===== src/rtl/step_controller.sv =====
// step_controller: synchronizes and debounces a push-button and issues exactly
// one registered 1-cycle step_pulse per accepted press, counting issued steps.
// Optional free-run stepping is compiled in when the macro AUTO_RUN_EN is defined;
// without it run_en is ignored and no period counter exists.
module step_controller #(
   parameter int DEBOUNCE_CYCLES = 1000000,
   parameter int CNT_W           = 20,
   parameter int STEP_W          = 16,
   parameter int RUN_PERIOD      = 50000000
) (
   input  logic              clk,
   input  logic              reset,
   input  logic              btn_raw,
   input  logic              run_en,
   output logic              step_pulse,
   output logic [STEP_W-1:0] step_count,
   output logic              busy
);

   typedef enum logic [1:0] {IDLE, DEBOUNCE, PULSE, RELEASE} state_t;

   localparam logic [CNT_W-1:0] CNT_LAST = CNT_W'(DEBOUNCE_CYCLES - 1);

   state_t           state;
   state_t           state_nxt;
   logic [CNT_W-1:0] cnt;
   logic [CNT_W-1:0] cnt_nxt;
   logic             s1;
   logic             sync;
   logic             auto_fire;
   logic             auto_step;

   // Two-flop synchronizer for the asynchronous button level.
   always_ff @(posedge clk) begin
      if (reset) begin
         s1   <= 1'b0;
         sync <= 1'b0;
      end else begin
         s1   <= btn_raw;
         sync <= s1;
      end
   end

`ifdef AUTO_RUN_EN
   localparam int PER_W = (RUN_PERIOD > 2) ? $clog2(RUN_PERIOD) : 1;
   // The counter restarts instead of reaching RUN_PERIOD-1, so together with
   // the PULSE cycle (where it holds) auto steps are RUN_PERIOD cycles apart.
   localparam logic [PER_W-1:0] PER_LAST = PER_W'(RUN_PERIOD - 2);

   logic [PER_W-1:0] period_cnt;
   logic [PER_W-1:0] period_nxt;

   // Period counter: runs only in IDLE with no button activity, cleared by run_en=0.
   always_comb begin
      period_nxt = period_cnt;
      auto_fire  = 1'b0;
      if (!run_en) begin
         period_nxt = '0;
      end else if (state == IDLE && !sync) begin
         if (period_cnt == PER_LAST) begin
            period_nxt = '0;
            auto_fire  = 1'b1;
         end else begin
            period_nxt = period_cnt + PER_W'(1);
         end
      end
   end

   // Period counter register and marker that the current PULSE came from auto-run.
   always_ff @(posedge clk) begin
      if (reset) begin
         period_cnt <= '0;
         auto_step  <= 1'b0;
      end else begin
         period_cnt <= period_nxt;
         auto_step  <= (state == IDLE) && !sync && auto_fire;
      end
   end
`else
   logic unused_run_en;
   assign unused_run_en = run_en;
   assign auto_fire     = 1'b0;
   assign auto_step     = 1'b0;
`endif

   // Next-state logic: press debounce, single pulse, release debounce.
   always_comb begin
      state_nxt = state;
      cnt_nxt   = cnt;
      case (state)
         IDLE: begin
            cnt_nxt = '0;
            if (sync)           state_nxt = DEBOUNCE;
            else if (auto_fire) state_nxt = PULSE;
         end
         DEBOUNCE: begin
            if (!sync)                 state_nxt = IDLE;
            else if (cnt == CNT_LAST)  state_nxt = PULSE;
            else                       cnt_nxt   = cnt + CNT_W'(1);
         end
         PULSE: begin
            cnt_nxt   = '0;
            state_nxt = auto_step ? IDLE : RELEASE;
         end
         RELEASE: begin
            if (sync)                  cnt_nxt   = '0;
            else if (cnt == CNT_LAST)  state_nxt = IDLE;
            else                       cnt_nxt   = cnt + CNT_W'(1);
         end
         default: state_nxt = IDLE;
      endcase
   end

   // State, counter and registered outputs; step_count advances as PULSE is entered.
   always_ff @(posedge clk) begin
      if (reset) begin
         state      <= IDLE;
         cnt        <= '0;
         step_pulse <= 1'b0;
         busy       <= 1'b0;
         step_count <= '0;
      end else begin
         state      <= state_nxt;
         cnt        <= cnt_nxt;
         step_pulse <= (state_nxt == PULSE);
         busy       <= (state_nxt != IDLE);
         if (state_nxt == PULSE) step_count <= step_count + STEP_W'(1);
      end
   end

endmodule


===== config.mk =====
export PLATFORM = ihp-sg13g2
export DESIGN_NAME = step_controller
export DESIGN_NICKNAME = d
export VERILOG_FILES = /design/src/rtl/step_controller.sv
export SDC_FILE = /design/constraint.sdc
export NUM_CORES = 1
export LEC_CHECK = 0
export ABC_AREA = 1
export BUFFER_PORTS_ARGS = -buffer_cell sg13g2_buf_2
export CAP_MARGIN = 0
export CELL_PAD_IN_SITES_DETAIL_PLACEMENT = 1
export CELL_PAD_IN_SITES_GLOBAL_PLACEMENT = 1
export CORE_UTILIZATION = 47
export CTS_BUF_LIST = sg13g2_buf_4 sg13g2_buf_8
export CTS_CLUSTER_SIZE = 7
export DETAILED_ROUTE_END_ITERATION = 8
export PLACE_DENSITY_LB_ADDON = 0.1
export SYNTH_ARGS = -nofsm -noshare
export SYNTH_HDL_FRONTEND = slang
export SYNTH_SLANG_ARGS = --single-unit

===== constraint.sdc =====
create_clock -name clk -period 1.5 [get_ports clk]
set_input_delay 0 -clock clk [delete_from_list [all_inputs] [get_ports clk]]
set_output_delay 0 -clock clk [all_outputs]
set_load 0.02 [all_outputs]

==> metrics.cfg, run 1 <==
[critical_path]
cp.depth=13
required_ns=1.61
cp-end-kind=register
start_kind=register
crit_arrival_ns=1.59
cp_slowest_cell=dfrbpq_2
slowest_delay_ns=0.20
cp_common_cell=nand2_2
rr_worst_depth=13
ff2ff_setup_slack_ns=0.02
r2r_start=cnt[1]
r2r-end=cnt[16]
crit_type=reg2reg
path_cells=nand2_2 -> nor2b_2 -> nand2_2 -> nor2b_2 -> nand3_1 -> buf_1 -> nor3_2 -> nand4_1 -> buf_2 -> nor3_2 -> nand2_2 -> nand2_2 -> nor2b_2
cp_max_fo=4
crit_family=simple AND/OR/NAND/NOR gates
cp-startpoint=cnt[1]
critical_path_buf_inv_count=2

[status]
outcome=finished clean

[sta]
holdWs_ns=0.281
finalWorstSetupSlack_ns=0.0225
worstMarginPinSlew_ns=0.204
min_period_ns=1.48
slew_viol_final=0
finClkSkew_ns=0.00566
max_freq_mhz=677
setup_viol=0
rsz0062_at_grt=true
fanout_violations=0
relSlewSlack_pct=91.9
finalHoldViolCount=0
fin_crit_sh_pct=98.5

[synth]
yosysWarnings=1
synthSimpleGateAreaFrac_pct=31.4
synth_top_cell_area_share_pct=51.0
synth_comb_area_leader=simple AND/OR/NAND/NOR gates
seq_area_frac_synth_pct=51.0
synth_mux_area_share_pct=0
synth_compound_area_share_pct=6.83
syn_area_sq_mm=0.00404
synth_area_per_cell_sq_um=14.5
ys_seq_elements=42
yosys-top-cells-area=dfrbpq_1, nand2_1, nor2_1, inv_1, a21oi_1
synth_area_leader_cell=dfrbpq_1
yosysUniqueCellTypes=24
syn_inst=278
synth_xor_area_share_pct=4.31

[hold_path]
whs_path_depth=1
hp-class=reg2reg
min_to=sync
min-delay-start=s1

[route]
routedWlPerCell_um=19.9
dr.pass1.iters=4
viasPerCell=5.18
drc=0
via_count=2008
ant_nets=0
drt-initial-drc-count=107
wl_um=7720

[floorplanning]
chipHeight_um=128
initial_core_util_pct=48.3
dieArea_sq_mm=0.0163
die_w_um=128
io_pins=22
num_tap_cells=0
core_area_sq_mm=0.00836
rows=24

[finish]
final_area_sq_mm=0.00507
final_core_util_pct=60.6
antennaDiodeCount=0
nets=388
drive_gt1_share_pct=17.3
synthToLayoutAreaGrowth_pct=25.5

[cts]
cts_sinks=42
ctsRootBufferMaster=buf_4
cts_tree=done
clkSlewWorstSetupHoldPaths_ns=0.05
htreeDepth=3
cts_max_path_buffers=2
cts_inserted_buffers=9
clkLatencyLatePin_ns=0.23

[grt]
grt_pass1_vias=2091
antenna_found_initial=0
grt_pass1_wl_um=12400
grt_max_degree=9
grt_use_total_pct=6.80
grt_remaining_overflow=0

[place]
port_buffers=20
postPlaceCellArea_sq_mm=0.00465
place_hpwl_um=5750
place.gp.congestion=0.467
dpl_worst_slack_ns=0.0136

[power_and_ir_drop]
power_leakage_nw=178
peakVddDrop_uv=2520
p_per_area_mw_per_mm2=406

[job]
max_cap_viol_count=0

## routing by layer
layer / GRT usage, % / routed length (um) / share of wire (%)
Metal4: 0 / 121 / 1.6
Metal3: 9.28 / 2780 / 36
Metal2: 19.2 / 4820 / 62
Metal5: 0 / 0 / 0
## metrics by stage
stage | setup TNS (ns) | power [W] | std cells
after detailed placement | 0 | 0.00157 | 358
final | 0 | 0.00206 | 388
after CTS | 0 | 0.00207 | 376
after floorplan | 0 | 0.00156 | 319
after global routing | -0.362 | 0.00212 | 388
after global placement | 0 | 0.00157 | 358
## where the power goes
group          internal, W  switching (W)
clock network     0.000233       0.000269
logic           0.00000955      0.0000299
registers          0.00151     0.00000120
## flip-flops by register name (all words and copies together) (netlist names)
signal,flops
step_count,16
state,2
sync,1
cnt,20
busy,1
step_pulse,1
s1,1
## what timing repair did
item,4_1_cts,5_1_grt
setup buffers,1,12
hold buffers,2,0
pin swaps,0,7
resized for setup,1,24
endpoints found under the setup margin,3,25
hold endpoints to repair,4,0
## cells in the mapped netlist (all sizes together)
master   n
a21oi   21
nor2    36
tiehi    1
nor2b    6
nor4     6
nand2   52
dfrbpq  42
nand3    8
and2     1
nand2b   2
a21o     1
inv     41
o21ai    8
xnor2    8
buf      4
and3     4
nand4    9
xor2     4
nand3b   1
nor3    23
## how the worst max path moves through the flow
stage / endpoint / slack, ns
3_5_place_dp: step_count[2] / 0.01
2_1_floorplan: step_count[15] / 0.09
6_report: cnt[16] / 0.02
4_1_cts: cnt[19] / 0.04
3_3_place_gp: step_count[3] / 0.06
5_1_grt: cnt[16] / -0.09
## logic make-up (layout without fill, tap and decap cells)
kind of cell,count (synthesis),in the layout
AOI/OAI and AO/OA,30,30
xor gates and xnor gates,12,12
buffers and inverters,45,114
DFF,42,42
other,1,42
and+or+nand+nor,148,148
## cells in the final DEF, fill, tap and decap left out
cell,n
nor3_1,17
xor2_1,4
nor4_2,3
and3_1,4
nand4_1,9
nor3_2,6
tiehi,42
nand3b_1,1
o21ai_1,8
nor4_1,3
a21o_1,1
nand3_1,8
dlygate4sd3_1,2
nand2b_1,2
nor2b_1,3
and2_1,1
inv_2,4
buf_2,25
xnor2_1,8
buf_4,10
dfrbpq_1,39
nor2b_2,3
dfrbpq_2,3
nand2_2,7
a21oi_1,21
inv_1,43
buf_1,30
nand2_1,45
nor2_1,30
nor2_2,6
## cell type report
cell class              instances  area (sq um)
flip-flops and latches         42          2060
repair buffers                 58           492
clock buffers                   9           131
clock inverters                 6          32.7
tie cells                      42           305
multi-input cells             190          1810
fillers                       618          3290
inverters                      41           230
Note: power is estimated with default switching activity, not from simulation.
==> run 2, diff against run 1 <==
--- a/config.mk
+++ b/config.mk
@@ -15,6 +15,7 @@
 export CTS_CLUSTER_SIZE = 7
 export DETAILED_ROUTE_END_ITERATION = 8
 export PLACE_DENSITY_LB_ADDON = 0.1
+export RECOVER_POWER = 100
 export SYNTH_ARGS = -nofsm -noshare
 export SYNTH_HDL_FRONTEND = slang
 export SYNTH_SLANG_ARGS = --single-unit
==> run 2 against run 1 <==
  * Utilization decreased by 0.39 points
  * Global-route usage unchanged
  * Register-to-register slack about the same
  * Fmax about the same
  * Sequential share of layout area increased by 0.26 points
  * Wire length increased by 0.18%
  * First-iteration DRC count decreased by 6.5%
  * Via count increased by 0.35%
  * Combinational power about the same
  * Clock skew about the same
  * Largest power group unchanged
  * Highest routed layer unchanged
==> metrics.cfg, run 2 (synthesized netlist as in run 1, its figures left out) <==
[finish]
reg_top3=cnt x20, step_count x16, state x2
largest_reg_flops=20  ; unchanged
nets=388  ; unchanged
mostFrequentLayoutCells=buf_1, nand2_1, inv_1, tiehi, dfrbpq_1
final_common_cell=buf_1
antennaDiodeCount=0  ; unchanged
n_fill_cell=621  ; +0.49%
drive_gt1_share_pct=12.6  ; -4.6 points
largest-register=cnt
synthToLayoutAreaGrowth_pct=24.7

[critical_path]
crit_arrival_ns=1.59  ; about the same
path_cells=nand2_2 -> nor2b_2 -> nand2_2 -> nor2b_2 -> nand3_1 -> buf_1 -> nor3_2 -> nand4_1 -> buf_2 -> nor3_2 -> nand2_2 -> nand2_2 -> nor2b_2
cp-end-kind=register
start_kind=register
slowest_delay_ns=0.20  ; about the same
cp_max_fo=4  ; unchanged
cp_slowest_cell=dfrbpq_2
crit_type=reg2reg
cp_common_cell=nand2_2
required_ns=1.61  ; about the same

[cts]
cts_tree=done
cts_max_path_buffers=2  ; unchanged
clkLatencyLatePin_ns=0.23  ; about the same
htreeDepth=3  ; unchanged
clkSlewWorstSetupHoldPaths_ns=0.04  ; about the same
ctsRootBufferMaster=buf_4
cts_sinks=42  ; unchanged
cts_inserted_buffers=9  ; unchanged

[route]
via_count=2015  ; +0.35%
wl_metal2_um=4800  ; -0.31%
wl_um=7740  ; +0.18%
viasPerCell=5.19  ; +0.35%
wl_metal4_um=119  ; -1.7%
routedWlPerCell_um=19.9  ; +0.18%
dr.pass1.iters=4  ; unchanged
drt-initial-drc-count=100  ; -6.5%
top_layer=Metal4
wl_metal3_um=2810  ; +1.1%
ant_nets=0  ; unchanged
drc=0  ; unchanged

[job]
max_cap_viol_count=0  ; unchanged

[grt]
grt_pass1_vias=2091  ; unchanged
grt_max_degree=9  ; unchanged
grt_pass1_wl_um=12400  ; unchanged
antenna_found_initial=0  ; unchanged
grt_use_total_pct=6.80  ; unchanged
grt_remaining_overflow=0  ; unchanged

[status]
outcome=finished clean

[sta]
holdWs_ns=0.281  ; -0.0000800 ns
setup_viol=0  ; unchanged
slew_viol_final=0  ; unchanged
finalSetupTns_ns=0  ; unchanged
fin_crit_sh_pct=98.5  ; about the same
worstMarginPinSlew_ns=0.203  ; -0.00113 ns
min_period_ns=1.48  ; -0.000502 ns
finalHoldViolCount=0  ; unchanged
finClkSkew_ns=0.00537  ; -0.000293 ns
rsz0062_at_grt=true
fanout_violations=0  ; unchanged
relSlewSlack_pct=91.9  ; about the same
max_freq_mhz=677  ; about the same

[floorplanning]
num_tap_cells=0  ; unchanged
die_w_um=128  ; unchanged
initial_core_util_pct=48.3  ; unchanged
io_pins=22  ; unchanged
dieArea_sq_mm=0.0163  ; unchanged
rows=24  ; unchanged
chipHeight_um=128  ; unchanged
core_area_sq_mm=0.00836  ; unchanged

[hold_path]
hp-class=reg2reg

[power_and_ir_drop]
power_leakage_nw=179  ; +0.45%
p_per_area_mw_per_mm2=409  ; +0.62%
peakVddDrop_uv=3550  ; +41%
p_total_w=0.00206  ; about the same

[place]
place_hpwl_um=5750  ; unchanged
place.gp.congestion=0.467  ; unchanged
port_buffers=20  ; unchanged

run 2: cell types whose count changed in the layout (fill, tap and decap cells not counted):
cell,change
buf_2,-18
buf_1,+18
run 2: what timing repair did:
action / in CTS / in global routing
gates cloned: 0 / 0
hold buffers: 2 / 0
pin swaps: 0 / 7
gates resized for setup: 1 / 24
endpoints found under the hold margin: 4 / 0
setup buffers: 1 / 12
endpoints found under the setup margin: 3 / 25
run 2: path summary, 6_finish.rpt:
kind | start | endpoint | slack [ns] | cells after the start
min | s1 | sync | 0.28 | 1
min reg2reg | s1 | sync | 0.28 | 1
max reg2reg | cnt[1] | cnt[16] | 0.02 | 13
max | cnt[1] | cnt[16] | 0.02 | 13
run 2: per-stage QoR:
stage | instances | instance area, sq um | utilization (%) | worst slack (ns)
floorplan | 319 | 4330 | - | 0.0867
global placement | 358 | 4650 | 55.7 | 0.0550
detailed placement | 358 | 4650 | 55.7 | 0.0136
CTS | 376 | 4870 | 58.2 | 0.0368
global route | 388 | 5030 | 60.2 | -0.0857
finish | 388 | 5030 | 60.2 | 0.0230
run 2: layer usage:
metal,vias to the layer above,global-route usage (%)
Metal1,1111,-
Metal2,879,19.2
Metal3,25,9.28
Metal4,0,0
Metal5,-,0
run 2: final cells by class:
class | count | area [sq um] | area share (%)
clock buffers | 9 | 131 | 2.60
repair buffers | 58 | 459 | 9.12
multi-input cells | 190 | 1810 | 36.0
tie cells | 42 | 305 | 6.06
flip-flops and latches | 42 | 2060 | 41.0
inverters | 41 | 230 | 4.58
clock inverters | 6 | 32.7 | 0.649
run 2: worst max-delay path, delay by kind of cell (launching register included):
| kind | cells | cell delay [ns] |
|---|---|---|
| flip-flops | 1 | 0.20 |
| AND/OR/NAND/NOR | 11 | 0.95 |
| buffers and inverters | 2 | 0.22 |
run 2: where the power goes:
part	internal, W	switching [W]	total, W
registers	0.00151	0.00000119	0.00152
logic	0.00000914	0.0000299	0.0000391
clock network	0.000233	0.000269	0.000501
total	0.00176	0.000300	0.00206
==> run 3, diff against run 2 <==
--- a/config.mk
+++ b/config.mk
@@ -6,7 +6,7 @@
 export NUM_CORES = 1
 export LEC_CHECK = 0
 export ABC_AREA = 1
-export BUFFER_PORTS_ARGS = -buffer_cell sg13g2_buf_2
+export BUFFER_PORTS_ARGS = -buffer_cell sg13g2_buf_1
 export CAP_MARGIN = 0
 export CELL_PAD_IN_SITES_DETAIL_PLACEMENT = 1
 export CELL_PAD_IN_SITES_GLOBAL_PLACEMENT = 1
@@ -14,7 +14,7 @@
 export CTS_BUF_LIST = sg13g2_buf_4 sg13g2_buf_8
 export CTS_CLUSTER_SIZE = 7
 export DETAILED_ROUTE_END_ITERATION = 8
-export PLACE_DENSITY_LB_ADDON = 0.1
+export PLACE_DENSITY = 0.9
 export RECOVER_POWER = 100
 export SYNTH_ARGS = -nofsm -noshare
 export SYNTH_HDL_FRONTEND = slang
==> run 3 against run 2 <==
  * The run now ends with setup timing unresolved
  * Register-to-register slack worse by 0.07 ns
  * Clock power increased by 1%
  * Clock skew rose by 0.0017 ns
  * Design area up 1.7%
  * Largest cell class unchanged
  * Largest power group unchanged
==> metrics.cfg, run 3 (synthesized netlist as in run 1, its figures left out) <==
[sta]
relSlewSlack_pct=91.7  ; -0.21 points
max_freq_mhz=644  ; -4.8%
slew_viol_final=0  ; unchanged
fin_crit_sh_pct=103  ; +5.0 points
finalWorstSetupSlack_ns=-0.0517  ; -0.0747 ns
finClkSkew_ns=0.00704  ; +0.00166 ns
worstMarginPinSlew_ns=0.208  ; +0.00539 ns
rsz0062_at_grt=true
fanout_violations=0  ; unchanged
setup_viol=3  ; +3
finalHoldViolCount=0  ; unchanged
min_period_ns=1.55  ; +0.0747 ns

[route]
viasPerCell=5.66  ; +9.0%
dr.pass1.iters=4  ; unchanged
via_count=2230  ; +11%
ant_nets=0  ; unchanged
wl_um=9580  ; +24%
wl_metal3_um=3450  ; +23%
drt-initial-drc-count=181  ; +81%
routedWlPerCell_um=24.3  ; +22%
wl_metal4_um=753  ; +530%
drc=0  ; unchanged
wl_metal2_um=5380  ; +12%

[place]
place_hpwl_um=6000  ; +4.4%
port_buffers=20  ; unchanged
dpl_worst_slack_ns=-0.0143  ; -0.0279 ns
place.gp.congestion=0.486  ; +4.2%

[power_and_ir_drop]
seq_power_share_pct=73.5  ; -0.2 points
power.switching_w=0.000308  ; +2.8%
power_leakage_nw=174  ; -2.6%
p_int_w=0.00176  ; about the same
p_clk_share_pct=24.6  ; +0.2 points
pwr-share-comb_pct=2.0  ; about the same
p_total_w=0.00206  ; +0.37%
p_per_area_mw_per_mm2=403  ; -1.3%
p_sw_share_pct=14.9  ; +0.35 points
peakVddDrop_uv=3810  ; +7.2%

[critical_path]
path_cells=nand2_2 -> nor2_2 -> nand4_1 -> buf_2 -> nor3_2 -> buf_2 -> nand3_1 -> nor3_2 -> nand3_1 -> nand2_1 -> nand2_1 -> a21oi_1
cp-end-kind=register
start_kind=register
slowest_delay_ns=0.21  ; about the same
cp_max_fo=3  ; -1
crit_type=reg2reg
cp_slowest_cell=dfrbpq_1
rr_worst_depth=12  ; -1
required_ns=1.60  ; about the same
crit_arrival_ns=1.65  ; +0.06 ns

[cts]
clkSlewWorstSetupHoldPaths_ns=0.05  ; about the same
htreeDepth=3  ; unchanged
cts_max_path_buffers=2  ; unchanged
cts_sinks=42  ; unchanged
cts_inserted_buffers=9  ; unchanged
clkLatencyLatePin_ns=0.23  ; about the same
cts_tree=done
ctsRootBufferMaster=buf_4

[grt]
grt_pass1_wl_um=13000  ; +4.2%
grt_use_total_pct=7.17  ; +0.36 points
grt_pass1_vias=2110  ; +0.91%
grt_remaining_overflow=0  ; unchanged
antenna_found_initial=0  ; unchanged
grt_max_degree=9  ; unchanged

[finish]
largest_reg_flops=20  ; unchanged
n_fill_cell=602  ; -3.1%
final_common_cell=buf_1
mostFrequentLayoutCells=buf_1, nand2_1, tiehi, inv_1, dfrbpq_1
synthToLayoutAreaGrowth_pct=26.7
largest-register=cnt
drive_gt1_share_pct=17.3  ; +4.6 points
nets=394  ; +1.5%
antennaDiodeCount=0  ; unchanged
reg_top3=cnt x20, step_count x16, state x2

[hold_path]
hp-class=in2reg
whs_path_depth=4  ; +3

[floorplanning]
num_tap_cells=0  ; unchanged
chipHeight_um=128  ; unchanged
die_w_um=128  ; unchanged
initial_core_util_pct=48.3  ; unchanged
core_area_sq_mm=0.00836  ; unchanged
dieArea_sq_mm=0.0163  ; unchanged
io_pins=22  ; unchanged
rows=24  ; unchanged

[job]
max_cap_viol_count=0  ; unchanged

[status]
outcome=finished with violations
violations=setup timing

-- run 3: cell count changes in the layout (fill, tap and decap cells not counted), moves of 2 or more --
cell / previous run / this run
nor2_2: 6 / 9
inv_1: 43 / 41
buf_1: 48 / 53
nor2_1: 30 / 27
nor4_2: 3 / 1
inv_2: 4 / 6
dfrbpq_2: 3 / 10
nor4_1: 3 / 5
nor3_2: 6 / 11
buf_2: 7 / 10
nor3_1: 17 / 12
dfrbpq_1: 39 / 32
-- run 3: power groups by stage --
stage / combinational, W / clock [W] / sequential [W]
6_report: 0.0000407 / 0.000507 / 0.00152
5_1_grt: 0.0000467 / 0.000573 / 0.00151
4_1_cts: 0.0000359 / 0.000512 / 0.00151
3_5_place_dp: 0.0000341 / 0 / 0.00154
3_3_place_gp: 0.0000330 / 0 / 0.00154
2_1_floorplan: 0.0000238 / 0 / 0.00154
-- run 3: critical path, delay by kind of cell, from the launching register on --
kind,cells,cell delay (ns)
AOI/OAI and AO/OA,1,0.06
and+or+nand+nor,9,0.92
buffers and inverters,2,0.22
DFF,1,0.21
-- run 3: worst paths after layout --
path                       from             end  slack [ns]
hold reg to reg              s1            sync        0.27
hold / removal            reset         cnt[16]        0.04
setup / recovery  step_count[5]  step_count[15]       -0.05
setup reg to reg  step_count[5]  step_count[15]       -0.05
-- run 3: cell type report --
| class | count | area [sq um] | area share (%) |
|---|---|---|---|
| Inverter | 41 | 234 | 4.57 |
| Sequential cell | 42 | 2080 | 40.6 |
| Tie cell | 42 | 305 | 5.96 |
| Timing Repair Buffer | 64 | 492 | 9.61 |
| Multi-Input combinational cell | 190 | 1850 | 36.1 |
| Clock inverter | 6 | 32.7 | 0.638 |
| Clock buffer | 9 | 131 | 2.55 |
-- run 3: through the flow --
stage,utilization (%),cell area [sq um],TNS [ns],std cells,hold slack (ns)
CTS,58.2,4860,0,380,0.00634
finish,61.2,5120,-0.0852,394,0.0370
global placement,55.6,4650,0,362,0.149
floorplan,-,4330,0,319,0.0901
global route,61.2,5120,-1.22,394,0.0308
detailed placement,55.6,4650,-0.0143,362,0.154
-- run 3: metal layers --
layer,up-vias,global-route usage (%),part of all wire (%)
Metal1,1120,-,-
Metal2,1013,19.8,56
Metal3,97,10.0,36
Metal4,0,0.0883,7.9
Metal5,-,0,0
-- run 3: repair_timing --
action	CTS	global route
hold endpoints to repair	1	0
hold buffers	1	0
pin swaps	1	22
setup endpoints to repair	4	34
resized for setup	3	41
setup buffers	2	15
